`src/rtl/bch_encoder.sv`:
```
`default_nettype none
// ============================================================================
// Module      : bch_encoder
// Description : Systematic binary BCH(31,16), t=3 encoder over GF(2^5)
//               (primitive polynomial x^5+x^2+1). The 15 parity bits come from
//               a serial division LFSR by g(x) = 0x8FAF (octal 107657), fed
//               one message bit per clock, MSB first. Valid/ready message
//               input and valid/ready codeword output.
//               Optional build macro BCH_ENC_ERR_INJECT_EN adds an err_mask
//               input that is latched with the message and XORed onto the
//               finished codeword, for decoder testing.
// Revision    : 1.0 - initial release
// ============================================================================
module bch_encoder (
    input  logic        clk,
    input  logic        reset,
`ifdef BCH_ENC_ERR_INJECT_EN
    input  logic [30:0] err_mask,
`endif
    input  logic [15:0] msg_data,
    input  logic        msg_valid,
    output logic        msg_ready,
    output logic [30:0] cw_data,
    output logic        cw_valid,
    input  logic        cw_ready,
    output logic        busy
);

    // Low 15 coefficients of g(x); the x^15 term is implicit in the LFSR.
    localparam logic [14:0] c_gen_tail = 15'h0FAF;
    localparam logic [3:0]  c_last_step = 4'd15;

    typedef enum logic [1:0] {
        S_IDLE  = 2'd0,
        S_SHIFT = 2'd1,
        S_OUT   = 2'd2
    } state_t;

    state_t      state_q,    state_d;
    logic [15:0] msg_q,      msg_d;
    logic [14:0] lfsr_q,     lfsr_d;
    logic [3:0]  cnt_q,      cnt_d;
    logic [30:0] cw_data_q,  cw_data_d;
    logic        cw_valid_q, cw_valid_d;
    logic [30:0] err_q,      err_d;

    logic        w_feedback;
    logic [14:0] w_lfsr_step;
    logic [30:0] w_inject;

    // One division step: message bit MSB first (index 15-cnt == ~cnt).
    always_comb begin
        w_feedback  = msg_q[~cnt_q] ^ lfsr_q[14];
        w_lfsr_step = {lfsr_q[13:0], 1'b0} ^ ({15{w_feedback}} & c_gen_tail);
    end

`ifdef BCH_ENC_ERR_INJECT_EN
    // Mask is captured alongside the message so later input changes are harmless.
    always_comb begin
        w_inject = err_mask;
    end
`else
    // Without injection the latched mask stays zero and the codeword is pure.
    always_comb begin
        w_inject = 31'd0;
    end
`endif

    // Next-state and datapath control for IDLE -> SHIFT -> OUT.
    always_comb begin
        state_d    = state_q;
        msg_d      = msg_q;
        lfsr_d     = lfsr_q;
        cnt_d      = cnt_q;
        cw_data_d  = cw_data_q;
        cw_valid_d = cw_valid_q;
        err_d      = err_q;
        case (state_q)
            S_IDLE: begin
                if (msg_valid) begin
                    msg_d   = msg_data;
                    err_d   = w_inject;
                    lfsr_d  = 15'd0;
                    cnt_d   = 4'd0;
                    state_d = S_SHIFT;
                end
            end
            S_SHIFT: begin
                lfsr_d = w_lfsr_step;
                cnt_d  = cnt_q + 4'd1;
                if (cnt_q == c_last_step) begin
                    // Final step: publish codeword with the freshly computed parity.
                    cw_data_d  = {msg_q, w_lfsr_step} ^ err_q;
                    cw_valid_d = 1'b1;
                    state_d    = S_OUT;
                end
            end
            S_OUT: begin
                if (cw_ready) begin
                    cw_valid_d = 1'b0;
                    state_d    = S_IDLE;
                end
            end
            default: begin
                cw_valid_d = 1'b0;
                state_d    = S_IDLE;
            end
        endcase
    end

    // State register; asynchronous reset aborts any codeword in progress.
    always_ff @(posedge clk or posedge reset) begin
        if (reset) begin
            state_q    <= S_IDLE;
            msg_q      <= 16'd0;
            lfsr_q     <= 15'd0;
            cnt_q      <= 4'd0;
            cw_data_q  <= 31'd0;
            cw_valid_q <= 1'b0;
            err_q      <= 31'd0;
        end else begin
            state_q    <= state_d;
            msg_q      <= msg_d;
            lfsr_q     <= lfsr_d;
            cnt_q      <= cnt_d;
            cw_data_q  <= cw_data_d;
            cw_valid_q <= cw_valid_d;
            err_q      <= err_d;
        end
    end

    // Handshake/status outputs decoded from the registered state.
    always_comb begin
        msg_ready = (state_q == S_IDLE);
        busy      = (state_q != S_IDLE);
        cw_data   = cw_data_q;
        cw_valid  = cw_valid_q;
    end

endmodule
`default_nettype wire

```
`config.mk`:
```
export PLATFORM = ihp-sg13g2
export DESIGN_NAME = bch_encoder
export DESIGN_NICKNAME = d
export VERILOG_FILES = /design/src/rtl/bch_encoder.sv
export SDC_FILE = /design/constraint.sdc
export NUM_CORES = 1
export LEC_CHECK = 0
export BUFFER_PORTS_ARGS = -buffer_cell sg13g2_buf_2
export CAP_MARGIN = 20
export CORE_ASPECT_RATIO = 2
export CORE_MARGIN = 25
export CORE_UTILIZATION = 50
export CTS_BUF_LIST = sg13g2_buf_2
export DETAILED_ROUTE_END_ITERATION = 10
export PLACE_DENSITY = 0.75
export SLEW_MARGIN = 10
export SYNTH_ARGS = -nofsm -noshare
export SYNTH_HDL_FRONTEND = slang
export SYNTH_SLANG_ARGS = --single-unit
```
`constraint.sdc`:
```
create_clock -name clk -period 1.7 [get_ports clk]
set_input_delay 0.255 -clock clk [delete_from_list [all_inputs] [get_ports clk]]
set_output_delay 0.255 -clock clk [all_outputs]
set_load 0.1 [all_outputs]
```
`ihp-sg13g2_excerpts/config.mk`:
```
# From ihp-sg13g2/config.mk (excerpt)
# The design's config.mk overrides what is set with ?=.
export DONT_USE_CELLS += \
sg13g2_lgcp_1 \
sg13g2_sighold \
sg13g2_slgcp_1 \
sg13g2_dfrbp_2
export MIN_ROUTING_LAYER    ?= Metal2
export MAX_ROUTING_LAYER    ?= Metal5
```
`ihp-sg13g2_excerpts/tech.lef`:
```
# From ihp-sg13g2/lef/sg13g2_tech.lef (excerpt)
LAYER Metal1
  TYPE ROUTING ;
  DIRECTION HORIZONTAL ;
  PITCH 0.42 ;
  WIDTH 0.16 ;
END Metal1
LAYER Metal2
  TYPE ROUTING ;
  DIRECTION VERTICAL ;
  PITCH 0.48 ;
  WIDTH 0.20 ;
END Metal2
LAYER Metal3
  TYPE ROUTING ;
  DIRECTION HORIZONTAL ;
  PITCH 0.42 ;
  WIDTH 0.20 ;
END Metal3
LAYER Metal4
  TYPE ROUTING ;
  DIRECTION VERTICAL ;
  PITCH 0.48 ;
  WIDTH 0.20 ;
END Metal4
LAYER Metal5
  TYPE ROUTING ;
  DIRECTION HORIZONTAL ;
  PITCH 0.42 ;
  WIDTH 0.20 ;
END Metal5
# From ihp-sg13g2/lef/sg13g2_stdcell.lef (excerpt)
SITE CoreSite
  CLASS CORE ;
  SIZE 0.48 BY 3.78 ;
END CoreSite
```
`ihp-sg13g2_excerpts/setRC.tcl`:
```
# From ihp-sg13g2/setRC.tcl (excerpt)
# Resistance in kohm and capacitance in pF, per um of wire. Final timing uses extracted values instead.
set_layer_rc -layer Metal2 -resistance 2.53519E-03 -capacitance 1.69121E-04
set_layer_rc -layer Metal3 -resistance 1.54329E-03 -capacitance 1.82832E-04
set_layer_rc -layer Metal4 -resistance 6.31424E-04 -capacitance 1.66454E-04
set_layer_rc -layer Metal5 -resistance 6.84051E-04 -capacitance 8.57431E-05
set_wire_rc -signal -resistance 2.07259E-03 -capacitance 1.73072E-04
set_wire_rc -clock -resistance 2.48603E-03 -capacitance 1.44812E-04
```
`ihp-sg13g2_excerpts/cells.lib`:
```
/* Excerpt of the cell library that the flow read, with its values unchanged. Cells: for some kinds
   of gate, the type with the most total area after synthesis of run 1. It also covers part of the
   worst setup path after layout of run 1. Delay tables are given for some arcs of that path. Of an
   arc's conditions, only those that set its delay on the path are kept. Everything else is left
   out. */
/* ihp-sg13g2/lib/sg13g2_stdcell_typ_1p20V_25C.lib */
library (sg13g2_stdcell_typ_1p20V_25C) {
  delay_model : table_lookup;
  capacitive_load_unit (1,pf);
  leakage_power_unit : "1pW";
  time_unit : "1ns";
  voltage_unit : "1V";
  input_threshold_pct_fall : 50;
  input_threshold_pct_rise : 50;
  nom_temperature : 25;
  nom_voltage : 1.2;
  output_threshold_pct_fall : 50;
  output_threshold_pct_rise : 50;
  slew_lower_threshold_pct_fall : 20;
  slew_lower_threshold_pct_rise : 20;
  slew_upper_threshold_pct_fall : 80;
  slew_upper_threshold_pct_rise : 80;
  operating_conditions (sg13g2_stdcell_typ_1p20V_25C) {
    process : 1;
    temperature : 25;
    voltage : 1.2;
  }
  lu_table_template (TIMING_DELAY_7x7ds1) {
    variable_1 : input_net_transition;
    variable_2 : total_output_net_capacitance;
  }
  cell (sg13g2_buf_2) {
    area : 9.072;
    pin (X) {
      direction : "output";
      function : "A";
      max_capacitance : 0.6;
      timing () {
        related_pin : "A";
        timing_sense : positive_unate;
        timing_type : combinational;
        cell_rise (TIMING_DELAY_7x7ds1) {
          index_1 ("0.0186, 0.0966, 0.174, 0.3294, 0.6408, 1.263, 2.5074");
          index_2 ("0.001, 0.0468, 0.078, 0.1296, 0.216, 0.36, 0.6");
          values ( \
            "0.0560683, 0.126202, 0.169967, 0.241918, 0.362315, 0.562233, 0.895548", \
            "0.0935084, 0.164723, 0.20844, 0.280341, 0.400506, 0.601202, 0.934418", \
            "0.117733, 0.190429, 0.234213, 0.306203, 0.42641, 0.626761, 0.960431", \
            "0.152792, 0.229717, 0.272788, 0.344359, 0.46425, 0.664215, 0.997503", \
            "0.200937, 0.287749, 0.330368, 0.401223, 0.520785, 0.719891, 1.05289", \
            "0.26609, 0.368462, 0.411913, 0.48229, 0.601108, 0.800279, 1.13212", \
            "0.354724, 0.48041, 0.528316, 0.600564, 0.719995, 0.917843, 1.24889" \
          );
        }
      }
    }
    pin (A) {
      direction : "input";
      capacitance : 0.00261926;
    }
  }
  cell (sg13g2_dfrbpq_1) {
    area : 48.9888;
    cell_leakage_power : 510.516;
    pin (Q) {
      direction : "output";
      function : "IQ";
      max_capacitance : 0.3;
      timing () {
        related_pin : "CLK";
        timing_sense : non_unate;
        timing_type : rising_edge;
        cell_rise (TIMING_DELAY_7x7ds1) {
          index_1 ("0.0186, 0.0966, 0.174, 0.3294, 0.6408, 1.263, 2.5074");
          index_2 ("0.001, 0.0234, 0.039, 0.0648, 0.108, 0.18, 0.3");
          values ( \
            "0.156312, 0.221556, 0.264872, 0.336742, 0.456284, 0.655461, 0.98727", \
            "0.193883, 0.259702, 0.303134, 0.374646, 0.494267, 0.693571, 1.02603", \
            "0.219552, 0.28525, 0.328671, 0.400172, 0.519756, 0.718981, 1.05283", \
            "0.258003, 0.323679, 0.367198, 0.438686, 0.558207, 0.75734, 1.0894", \
            "0.313349, 0.378983, 0.422406, 0.494019, 0.613563, 0.812697, 1.14462", \
            "0.389671, 0.455303, 0.498808, 0.570266, 0.689911, 0.889149, 1.22102", \
            "0.492522, 0.55849, 0.601935, 0.673454, 0.793027, 0.992345, 1.32417" \
          );
        }
      }
    }
    pin (CLK) {
      direction : "input";
      capacitance : 0.00276968;
    }
    pin (D) {
      direction : "input";
      capacitance : 0.00141962;
    }
    pin (RESET_B) {
      direction : "input";
      capacitance : 0.00508666;
    }
    ff (IQ,IQN) {
      clear : "RESET_B'";
      clocked_on : "CLK";
      next_state : "D";
    }
  }
  cell (sg13g2_mux2_1) {
    area : 18.144;
    cell_leakage_power : 246.339;
    pin (X) {
      direction : "output";
      function : "(!S*A0)+(S*A1)";
      max_capacitance : 0.3;
    }
    pin (A0) {
      direction : "input";
      capacitance : 0.00278055;
    }
    pin (A1) {
      direction : "input";
      capacitance : 0.00288461;
    }
    pin (S) {
      direction : "input";
      capacitance : 0.00505031;
    }
  }
  cell (sg13g2_o21ai_1) {
    area : 9.072;
    cell_leakage_power : 126.64;
    pin (Y) {
      direction : "output";
      function : "!((A1+A2)*B1)";
      max_capacitance : 0.3;
      timing () {
        related_pin : "B1";
        timing_sense : negative_unate;
        timing_type : combinational;
        when : "(!A1 * A2)";
        cell_rise (TIMING_DELAY_7x7ds1) {
          index_1 ("0.0186, 0.0966, 0.174, 0.3294, 0.6408, 1.263, 2.5074");
          index_2 ("0.001, 0.0234, 0.039, 0.0648, 0.108, 0.18, 0.3");
          values ( \
            "0.0262113, 0.103863, 0.156151, 0.242507, 0.386914, 0.627693, 1.0289", \
            "0.049992, 0.147256, 0.200681, 0.287231, 0.43188, 0.672791, 1.0747", \
            "0.0625123, 0.18345, 0.241251, 0.329751, 0.474512, 0.715363, 1.11694", \
            "0.0802571, 0.241576, 0.311932, 0.411152, 0.56194, 0.803997, 1.20556", \
            "0.103777, 0.328262, 0.421662, 0.547293, 0.722422, 0.979961, 1.38616", \
            "0.13537, 0.446501, 0.576663, 0.744918, 0.972709, 1.28196, 1.72688", \
            "0.176977, 0.604649, 0.788552, 1.02673, 1.33513, 1.7471, 2.29607" \
          );
        }
      }
    }
    pin (A1) {
      direction : "input";
      capacitance : 0.00337155;
    }
    pin (A2) {
      direction : "input";
      capacitance : 0.0033406;
    }
    pin (B1) {
      direction : "input";
      capacitance : 0.00320963;
    }
  }
}
```
-- Use of the excerpt's cells after synthesis of run 1
- instances and area (library cell ; number ; total area (sq um)):
    dfrbpq_1 ; 69 ; 3380.2
    mux2_1 ; 51 ; 925.3
    o21ai_1 ; 32 ; 290.3
    buf_2 ; 6 ; 54.4
    types not in the excerpt (25) ; 209 ; 2202.4
    all cells ; 367 ; 6852.7

-- Slew, load and delay along the final worst setup path of run 1
Loads are pin plus wire capacitance. Wire resistance can move a delay away from a plain table lookup.
- path kind: reg2reg
- clock arrival at the launching flip-flop: 0.3191 ns
- arcs (library cell ; timing arc ; edges ; wire delay to the input (ns) ; input transition (ns) ; fanout ; load capacitance (pF) ; arc delay (ns)):
    dfrbpq_1 ; CLK->Q ; rise->rise ; 0.0000 ; 0.0550 ; 8 ; 0.0402 ; 0.2855
    nor2b_1 ; B_N->Y ; rise->rise ; 0.0010 ; 0.1679 ; 6 ; 0.0229 ; 0.2539
    buf_1 ; A->X ; rise->rise ; 0.0002 ; 0.2080 ; 7 ; 0.0383 ; 0.2189
    buf_2 ; A->X ; rise->rise ; 0.0008 ; 0.1620 ; 7 ; 0.0283 ; 0.1571
    nand2b_1 ; B->Y ; rise->fall ; 0.0003 ; 0.0703 ; 6 ; 0.0207 ; 0.1434
    or4_1 ; D->X ; fall->fall ; 0.0003 ; 0.1323 ; 1 ; 0.0038 ; 0.1886
    and4_1 ; C->X ; fall->fall ; 0.0000 ; 0.0447 ; 1 ; 0.0058 ; 0.0986
    o21ai_1 ; B1->Y ; fall->rise ; 0.0001 ; 0.0321 ; 1 ; 0.0031 ; 0.0379
- arrival time: 1.7056 ns
- data required time: 1.8941 ns
- path slack: 0.1885 ns

==> results of run 1 <==
-- power by group --
| group | internal [W] | switching, W |
|---|---|---|
| sequential | 0.00318 | 0.000382 |
| clock | 0.000213 | 0.000366 |
| combinational | 0.00140 | 0.00232 |
| total | 0.00480 | 0.00307 |
-- layer usage --
metal   up-vias  GRT usage (%)  wire length, µm
Metal5        -              0                0
Metal4        0          1.111             1069
Metal3      157          7.789             4796
Metal2     1386          18.18             7273
Metal1     1553              -                -
-- how the worst min path moves through the flow --
stage,start,endpoint,slack (ps),cells past startpoint
global placement,cw_data[0],cw_data[0],280,2
floorplan,lfsr_q[12],lfsr_q[12],290,2
detailed placement,cw_data[0],cw_data[0],290,2
finish,msg_data[10],msg_q[10],110,2
global route,msg_data[3],msg_q[3],60,2
CTS,msg_data[3],msg_q[3],80,2
-- synth_stat cells, drive strengths merged --
cell	count
a21o	21
a21oi	2
a22oi	7
and2	3
and3	12
and4	4
buf	36
dfrbpq	69
inv	24
mux2	52
mux4	3
nand2	10
nand2b	3
nand3	25
nand3b	18
nand4	6
nor2	4
nor2b	3
nor3	14
nor4	6
o21ai	32
or2	1
or4	6
xnor2	5
xor2	1
-- layout by cell type, fill, tap and decap left out, types with 3 or more instances in the layout --
| master | netlist | routed |
|---|---|---|
| nand3_1 | 25 | 25 |
| and2_1 | 3 | 3 |
| inv_1 | 24 | 35 |
| and3_1 | 12 | 12 |
| buf_1 | 23 | 44 |
| nor2b_1 | 3 | 3 |
| a22oi_1 | 7 | 7 |
| buf_2 | 6 | 79 |
| nor4_1 | 6 | 6 |
| nor3_1 | 14 | 14 |
| mux2_1 | 51 | 51 |
| nand2b_1 | 3 | 3 |
| and4_1 | 4 | 4 |
| dfrbpq_1 | 69 | 69 |
| xnor2_1 | 5 | 5 |
| o21ai_1 | 32 | 32 |
| nand3b_1 | 18 | 18 |
| or4_1 | 6 | 6 |
| nand2_1 | 10 | 10 |
| nand4_1 | 6 | 6 |
| a21o_1 | 21 | 21 |
| nor2_1 | 4 | 3 |
| mux4_1 | 3 | 3 |
-- per-stage QoR --
stage                     utilization (%)  cell area (µm²)  hold slack, ps
after detailed placement            55.45             7397           286.5
final                               57.05             7611           113.6
after global placement              55.45             7397           280.8
after CTS                           57.05             7611           83.60
after global routing                57.05             7611           58.58
after floorplan                         -             6857           289.3
-- flip-flops by register name, summed over array words and instances, names as in the netlist --
register and flops:
cw_valid 1, lfsr_q 15, msg_q 16, cnt_q 4, cw_data 31, state_q 2
-- cell families (layout without fill, tap and decap cells) --
kind of cell	Yosys count	in the layout	share of synthesized area [%]
and+or+nand+nor	115	115	17.55
DFF	69	69	49.33
AOI/OAI and AO/OA	62	62	9.501
buffers and inverters	60	158	6.884
muxes	55	55	15.46
xor gates and xnor gates	6	6	1.271
-- area by class of cell --
| class | count | area (µm²) | area share, % |
|---|---|---|---|
| Clock buffer | 17 | 154.2 | 2.026 |
| Inverter | 24 | 130.6 | 1.716 |
| Timing Repair Buffer | 106 | 881.8 | 11.59 |
| Multi-Input combinational cell | 238 | 3005 | 39.48 |
| Clock inverter | 11 | 59.88 | 0.7867 |
| Sequential cell | 69 | 3380 | 44.41 |
==> metrics.md, run 1 <==
| Metric | Value |
|---|---|
| Status | `finished with violations` |
| Failing checks | `max-fanout violations` |
| Final Hold Fails | `0` |
| # fillers | `724` |
| Fin. max-slew vios | `0` |
| Area Growth Syn to Fin | `11.07%` |
| CTS Buf Count | `17` |
| TritonRoute pass-1 iters | `4` |
| Syn_area_per_cell | `18.67 µm²` |
| Worst path buffer plus inverter count | `2` |
| R2R setup slack | `190 ps` |
| Max-fanout violation count | `1` |
| Fin cells | `465` |
| 1st-iter DRT viols | `178` |
| Static leakage | `between 300 and 400 nW` |
| Worst min-delay path category | `primary input to register` |
| Crit path max-delay family | `simple AND/OR/NAND/NOR gates` |
| Slew at the pin closest to its max-slew limit | `321.9 ps` |
| GPL Wtd Cong | `0.5148` |
| N_taps | `0` |
| DP Wirelength | `around 10 mm` |
| CP Data Required Time | `1890 ps` |
| Cts hold-fix bufs | `0` |
| Worst setup path start | `state_q[0]` |
| R2r worst-path depth | `7` |
| Worst Setup Start Kind | `register` |
| I/O pin cnt | `between 50 and 60` |
| Vias | `3096` |
| Die X | `132.8 µm` |
| Die ar. | `0.02862 mm²` |
| Final min period | `1512 ps` |
| CP max-delay cell | `dfrbpq_1` |
| Worst R2R End | `lfsr_q[11]` |
| Worst stage delay on the critical path | `290 ps` |
| Routed Wire Length | `13.14 mm` |
| Final WS setup | `188.5 ps` |
| Placement Rows | `43` |
| Worst path depth | `7` |
| Largest net degree at the start of global routing | `17` |
| Vias in the first global route | `2895` |
| Port bufs | `53` |
| Initial antenna violation count | `0` |
| CTS H-tree depth | `4` |
| Critical path class | `register to register` |
| CORE AREA | `approximately 0.013 mm²` |
| Clock-pin transition on the worst setup and hold timing paths | `60 ps` |
| Final Power | `between 0.007 and 0.008 W` |
| Chip Height | `215.6 µm` |
| Post-synthesis sequential area ratio | `49.33%` |
| Place WS | `204.0 ps` |
| Net Count, Synth | `387` |
| Root Buffer | `buf_2` |
| Initial core utilization | `51.37%` |
| Routed vias/inst | `6.658` |
| First-pass GRT wire length | `19.79 mm` |
| Final worst-path cycle share | `88.91%` |
| Clk sinks | `69` |
| # resized after CTS | `0` |
| Crit path cell chain | `nor2b_1 -> buf_1 -> buf_2 -> nand2b_1 -> or4_1 -> and4_1 -> o21ai_1` |
| All-Layer GR Usage | `6.402%` |
| Yosys warns | `1` |
| Share of layout cells above drive strength 1 | `17.42%` |
| RSZ-0062 raised after global routing | `false` |
| RR Startpoint | `state_q[0]` |
| Synth area leader | `dfrbpq_1` |
| FMAX | `~0.66 GHz` |
| Inserted Diodes | `0` |
| Clock Skew | `11.38 ps` |
| GRT Residual Overflow | `0` |
| Post-Synthesis Cell Area | `0.006853 mm²` |
| Clock latency on the worst-skew pair | `330 ps` |
| DRC viols | `0` |
| Fin nets | `476` |
| TritonCTS clock tree | `done` |
| Flops & latches, synth | `69` |
| CP endpoint kind | `register` |
| Max_slew headroom | `87.16%` |
| Final setup fails | `0` |
| Power Density | `approximately 1000 mW/mm²` |
| Clock Tree Buf Depth | `2` |
| Post-CTS Setup Bufs | `0` |
| Routed Antenna Nets | `0` |
| Distinct cells, synth | `29` |
| Maxcap violations | `0` |
| Maximum vdd drop | `10890 µV` |
| Setup TNS | `0 ps` |
| Post-synth top area share | `49.33%` |
| Top post-synthesis cells by area | `dfrbpq_1 49%, mux2_1 14%, o21ai_1 4.2%` |
| Critical Path Sink | `lfsr_q[11]` |
| Wire length per cell | `28.25 µm` |
| Placed insts | `around 440` |
| WP data arrival | `1710 ps` |
| Synth Instances | `367` |
| Max FO, Critical Path | `8` |
Power figures use the tool's default switching activity.
==> run 2: changes to the inputs <==
--- a/config.mk
+++ b/config.mk
@@ -5,14 +5,14 @@
 export SDC_FILE = /design/constraint.sdc
 export NUM_CORES = 1
 export LEC_CHECK = 0
-export BUFFER_PORTS_ARGS = -buffer_cell sg13g2_buf_2
 export CAP_MARGIN = 20
 export CORE_ASPECT_RATIO = 2
 export CORE_MARGIN = 25
 export CORE_UTILIZATION = 50
 export CTS_BUF_LIST = sg13g2_buf_2
 export DETAILED_ROUTE_END_ITERATION = 10
-export PLACE_DENSITY = 0.75
+export DONT_BUFFER_PORTS = 1
+export PLACE_DENSITY = 0.7
 export SLEW_MARGIN = 10
 export SYNTH_ARGS = -nofsm -noshare
 export SYNTH_HDL_FRONTEND = slang
==> run 2 against run 1 <==
  * The flow still finishes with violations (max-fanout violations)
  * Cell area fell by 2.8%
  * Clock skew rose by 4.6 ps
  * Worst setup slack got worse by 2.6 ps
  * Non-clock buffer count fell by 31
  * Fmax fell by 0.17%
  * Register-to-register slack barely moved
  * Die area did not move
  * Flip-flop and latch count did not move
  * Critical path type unchanged
==> metrics.md, run 2 (synthesized netlist as in run 1, its figures left out) <==
| Metric | Value |
|---|---|
| Initial antenna violation count | `0` |
| Global Route Metal2 Usage | `20.17%` |
| Clock-pin transition on the worst setup and hold timing paths | `60 ps` |
| Wire length per cell | `between 30 and 40 µm` |
| Final Hold Fails | `0` |
| Chip Height | `215.6 µm` |
| Hold Crit Depth | `1` |
| Largest net degree at the start of global routing | `17` |
| Placement Rows | `43` |
| Commonest cells after routing, fill and taps aside | `69 x dfrbpq_1, 57 x buf_1, 51 x mux2_1` |
| Critical path class | `register to register` |
| Hold WS | `between 40 and 50 ps` |
| Sequential power share | `between 50% and 60%` |
| # fillers | `between 700 and 800` |
| Cts hold-fix bufs | `0` |
| Routed vias/inst | `7.067` |
| Worst R2R End | `cw_data[10]` |
| Clk sinks | `69` |
| Slew at the pin closest to its max-slew limit | `467.5 ps` |
| Area Growth Syn to Fin | `7.969%` |
| Final min period | `~1500 ps` |
| CP Data Required Time | `1900 ps` |
| Final WS setup | `approximately 190 ps` |
| GRT Residual Overflow | `0` |
| Place WS | `211.2 ps` |
| Psw | `0.003129 W` |
| Clock latency on the worst-skew pair | `340 ps` |
| Inserted Diodes | `0` |
| Grt Metal4 use | `0.3106%` |
| Clock power share | `7.6%` |
| Metal2 Wirelength | `8.291 mm` |
| Cell Int Power | `0.004670 W` |
| R2R setup slack | `~190 ps` |
| Routed Wire Length | `13.84 mm` |
| CP endpoint kind | `register` |
| Max_slew headroom | `slightly above 80%` |
| Clock Skew | `between 15 and 20 ps` |
| Initial core utilization | `51.37%` |
| Max FO, Critical Path | `8` |
| FMAX | `0.6604 GHz` |
| DP Wirelength | `between 10 and 15 mm` |
| Maximum vdd drop | `11520 µV` |
| Power Density | `1054 mW/mm²` |
| Worst setup path start | `cnt_q[1]` |
| Worst Setup Start Kind | `register` |
| Top Usage Layer GRT | `Metal2` |
| Worst min-delay path category | `primary input to register` |
| First-pass GRT wire length | `slightly above 20 mm` |
| Combinational share of power | `between 30 and 40%` |
| Hold Startpoint | `msg_data[7]` |
| Final worst-path cycle share | `between 80% and 90%` |
| Switch share | `about two fifths` |
| Share of layout cells above drive strength 1 | `under 10%` |
| Root Buffer | `buf_2` |
| Max-fanout violation count | `1` |
| R2r worst-path depth | `6` |
| CORE AREA | `0.01334 mm²` |
| GR Metal3 Demand/Resource | `between 7 and 8%` |
| Vias in the first global route | `2856` |
| Hold Path End | `msg_q[7]` |
| DR WL Metal3 | `4.658 mm` |
| I/O pin cnt | `54` |
| Status | `finished with violations` |
| All-Layer GR Usage | `6.671%` |
| WP data arrival | `1720 ps` |
| CTS H-tree depth | `4` |
| Die ar. | `roughly 0.029 mm²` |
| Max FFs per register | `31` |
| Fin. max-slew vios | `0` |
| TritonRoute pass-1 iters | `4` |
| Vias | `between 3k and 4k` |
| RSZ-0062 raised after global routing | `false` |
| DRC viols | `0` |
| Setup TNS | `0 ps` |
| 1st-iter DRT viols | `259` |
| N_taps | `0` |
| Port bufs | `0` |
| Clock Tree Buf Depth | `2` |
| Final setup fails | `0` |
| Final Power | `0.007800 W` |
| Maxcap violations | `0` |
| GPL Wtd Cong | `0.5058` |
| Static leakage | `~410 nW` |
| CTS Buf Count | `17` |
| Most common cell after layout, fill and taps aside | `dfrbpq_1` |
| Die X | `132.8 µm` |
| Fin nets | `445` |
| RR Startpoint | `cnt_q[1]` |
| Routed Antenna Nets | `0` |
| Post-CTS Setup Bufs | `0` |
| Metal4 routed WL | `891 µm` |
| # resized after CTS | `0` |
| TritonCTS clock tree | `done` |
| Failing checks | `max-fanout violations` |
run 2: cell count changes in the layout (fill, tap and decap cells not counted):
| cell | before | now |
|---|---|---|
| buf_8 | 0 | 1 |
| buf_4 | 0 | 1 |
| buf_1 | 44 | 57 |
| dlygate4sd3_1 | 0 | 10 |
| buf_2 | 79 | 23 |
run 2: worst max path at each step:
stage | end | cells past startpoint | slack [ps]
floorplan | cnt_q[0] | 1 | 30
global placement | cw_data[9] | 6 | 250
detailed placement | cw_data[3] | 6 | 210
CTS | cw_data[10] | 6 | 200
global route | cw_data[10] | 6 | 100
finish | cw_data[10] | 6 | 190
run 2: layout make-up:
class	instances	area [µm²]	area share [%]
Clock buffer	17	154.2	2.084
Clock inverter	11	59.88	0.8092
Timing Repair Buffer	75	669.5	9.049
Sequential cell	69	3380	45.68
Inverter	24	130.6	1.766
Multi-Input combinational cell	238	3005	40.61
run 2: critical path: stages, from the launching register on:
cell	delay [ps]
dfrbpq_1	310
mux4_1	180
mux2_2	210
xnor2_1	150
buf_1	270
mux2_1	220
o21ai_1	40
run 2: stage by stage:
step	utilization, %	instance area, µm²	std cells
final	55.46	7399	434
after global routing	55.46	7399	434
after CTS	54.24	7236	424
after detailed placement	52.63	7022	396
after global placement	52.63	7022	396
after floorplan	-	6857	367
run 2: power by group through the flow:
stage,registers [W],logic (W),clock network (W)
after floorplan,0.00441,0.00219,0
after global placement,0.00464,0.00252,0
after detailed placement,0.00466,0.00257,0
after CTS,0.00462,0.00258,0.000604
after global routing,0.00469,0.00284,0.000665
final,0.00460,0.00261,0.000592
run 2: metal layers:
metal,up-vias,share of wire [%]
Metal4,2,6.4
Metal2,1429,60
Metal1,1507,-
Metal5,-,0.022
Metal3,129,34
==> run 3: changes to the inputs <==
--- a/config.mk
+++ b/config.mk
@@ -9,7 +9,6 @@
 export CORE_ASPECT_RATIO = 2
 export CORE_MARGIN = 25
 export CORE_UTILIZATION = 50
-export CTS_BUF_LIST = sg13g2_buf_2
 export DETAILED_ROUTE_END_ITERATION = 10
 export DONT_BUFFER_PORTS = 1
 export PLACE_DENSITY = 0.7
==> run 3 against run 2 <==
  * The run still ends with max-fanout violations unresolved
  * Clock power rose to 3.4 times the previous value
  * Count of clock-buffer cells in the layout is the same
  * Register-to-register slack gained 30 ps
  * First-iteration DRC count grew 14%
  * Sequential power about the same
  * Clock skew shrank 2.3 ps
  * Critical endpoint unchanged
==> metrics.md, run 3 (synthesized netlist as in run 1, its figures left out) <==
| Metric | Value |
|---|---|
| Metal2 Wirelength | `7.834 mm` |
| GRT Residual Overflow | `0` |
| Vias in the first global route | `2905` |
| Post-route design area | `0.007831 mm²` |
| Max FO, Critical Path | `8` |
| Area Growth Syn to Fin | `14.27%` |
| Initial core utilization | `~50%` |
| Vias | `3002` |
| Final Hold Fails | `0` |
| Clock latency on the worst-skew pair | `approximately 300 ps` |
| Port bufs | `0` |
| Root Buffer | `buf_8` |
| N_taps | `0` |
| Clock-pin transition on the worst setup and hold timing paths | `30 ps` |
| 1st-iter DRT viols | `294` |
| Status | `finished with violations` |
| Die X | `132.8 µm` |
| CTS Buf Count | `17` |
| GPL Wtd Cong | `between 0.5 and 0.6` |
| First-pass GRT wire length | `20.87 mm` |
| CP max-delay cell | `buf_1` |
| WP data arrival | `1650 ps` |
| Inserted Diodes | `0` |
| Sequential power share | `50.1%` |
| Combinational share of power | `28.2%` |
| Clk sinks | `69` |
| FMAX | `0.6735 GHz` |
| Post-CTS Setup Bufs | `0` |
| Crit path cell chain | `mux4_1 -> mux2_2 -> xnor2_1 -> buf_1 -> mux2_1 -> o21ai_1` |
| Metal4 routed WL | `1.216 mm` |
| Max-fanout violation count | `1` |
| TritonCTS clock tree | `done` |
| Psw | `0.003327 W` |
| All-Layer GR Usage | `6.802%` |
| Worst min-delay path category | `primary input to register` |
| Share of layout cells above drive strength 1 | `6.368%` |
| Final setup fails | `0` |
| CP Data Required Time | `1870 ps` |
| Place WS | `211.2 ps` |
| Initial antenna violation count | `0` |
| Fin. max-slew vios | `0` |
| TritonRoute pass-1 iters | `4` |
| Maximum vdd drop | `between 10000 and 15000 µV` |
| Routed vias/inst | `roughly 7.1` |
| DRC viols | `0` |
| Cell Int Power | `0.005891 W` |
| I/O pin cnt | `54` |
| CP endpoint kind | `register` |
| Largest net degree at the start of global routing | `17` |
| Placement Rows | `43` |
| Worst path buffer plus inverter count | `1` |
| RSZ-0062 raised after global routing | `false` |
| Static leakage | `396.4 nW` |
| Wire length per cell | `32.49 µm` |
| Clock power share | `21.7%` |
| Worst stage delay on the critical path | `260 ps` |
| Max FFs per register | `31` |
| # resized after CTS | `0` |
| CORE AREA | `0.01334 mm²` |
| Die ar. | `0.02862 mm²` |
| DR WL Metal3 | `4.724 mm` |
| Routed Wire Length | `13.78 mm` |
| DP Wirelength | `10.90 mm` |
| Crit path max-delay family | `multiplexers` |
| Power Density | `1177 mW/mm²` |
| Worst Setup Start Kind | `register` |
| Switch share | `~36%` |
| Cts hold-fix bufs | `0` |
| Fin nets | `435` |
| Slew at the pin closest to its max-slew limit | `about 470 ps` |
| Final worst-path cycle share | `a little under 90%` |
| Max_slew headroom | `81.37%` |
| Chip Height | `between 200 and 250 µm` |
| Final core utilization | `58.70%` |
| Final WS setup | `215.2 ps` |
| Routed Antenna Nets | `0` |
| Post-DP Area | `0.007022 mm²` |
| Failing checks | `max-fanout violations` |
| Commonest cells after routing, fill and taps aside | `69 x dfrbpq_1, 57 x buf_1, 51 x mux2_1` |
| Maxcap violations | `0` |
| Most common cell after layout, fill and taps aside | `dfrbpq_1` |
| Final min period | `1485 ps` |
| Clock Tree Buf Depth | `2` |
| Critical path class | `register to register` |
| Setup TNS | `0 ps` |
| Clock Skew | `13.71 ps` |
| CTS H-tree depth | `4` |
-- run 3: area by class of cell --
type / count / area [µm²]
Clock buffer: 17 / 749.3
Clock inverter: 11 / 59.88
Fill cell: 684 / 5510
Inverter: 24 / 130.6
Multi-Input combinational cell: 238 / 3005
Sequential cell: 69 / 3380
Timing Repair Buffer: 65 / 506.2
-- run 3: power groups by stage --
stage | Clock, W | Combinational (W) | Sequential, W
after CTS | 0.00202 | 0.00259 | 0.00465
final | 0.00200 | 0.00260 | 0.00462
after global routing | 0.00209 | 0.00284 | 0.00471
after floorplan | 0 | 0.00219 | 0.00441
after global placement | 0 | 0.00252 | 0.00464
after detailed placement | 0 | 0.00257 | 0.00466
-- run 3: final timing paths --
| path | startpoint | endpoint | slack (ps) | cells after the start |
|---|---|---|---|---|
| min in group asynchronous | reset | cnt_q[3] | 230 | 1 |
| setup / recovery | cnt_q[3] | cw_data[10] | 220 | 6 |
| hold / removal | msg_data[12] | msg_q[12] | 80 | 1 |
| max in group asynchronous | reset | cw_data[2] | 960 | 3 |
| setup reg to reg | cnt_q[3] | cw_data[10] | 220 | 6 |
| hold reg to reg | lfsr_q[12] | lfsr_q[12] | 320 | 2 |
-- run 3: per-stage QoR --
stage          instances  total power [W]  hold WS, ps
6_report             424         0.009219        83.51
5_1_grt              424         0.009644        42.07
4_1_cts              424         0.009259        73.21
3_5_place_dp         396         0.007228        306.0
3_3_place_gp         396         0.007159        310.4
2_1_floorplan        367         0.006590        289.3
-- run 3: metal layers --
layer	global-route usage, %	vias to the layer above	share of wire (%)
Metal1	-	1481	-
Metal2	20.20	1382	57
Metal3	8.135	139	34
Metal4	0.4740	0	8.8
Metal5	0	-	0
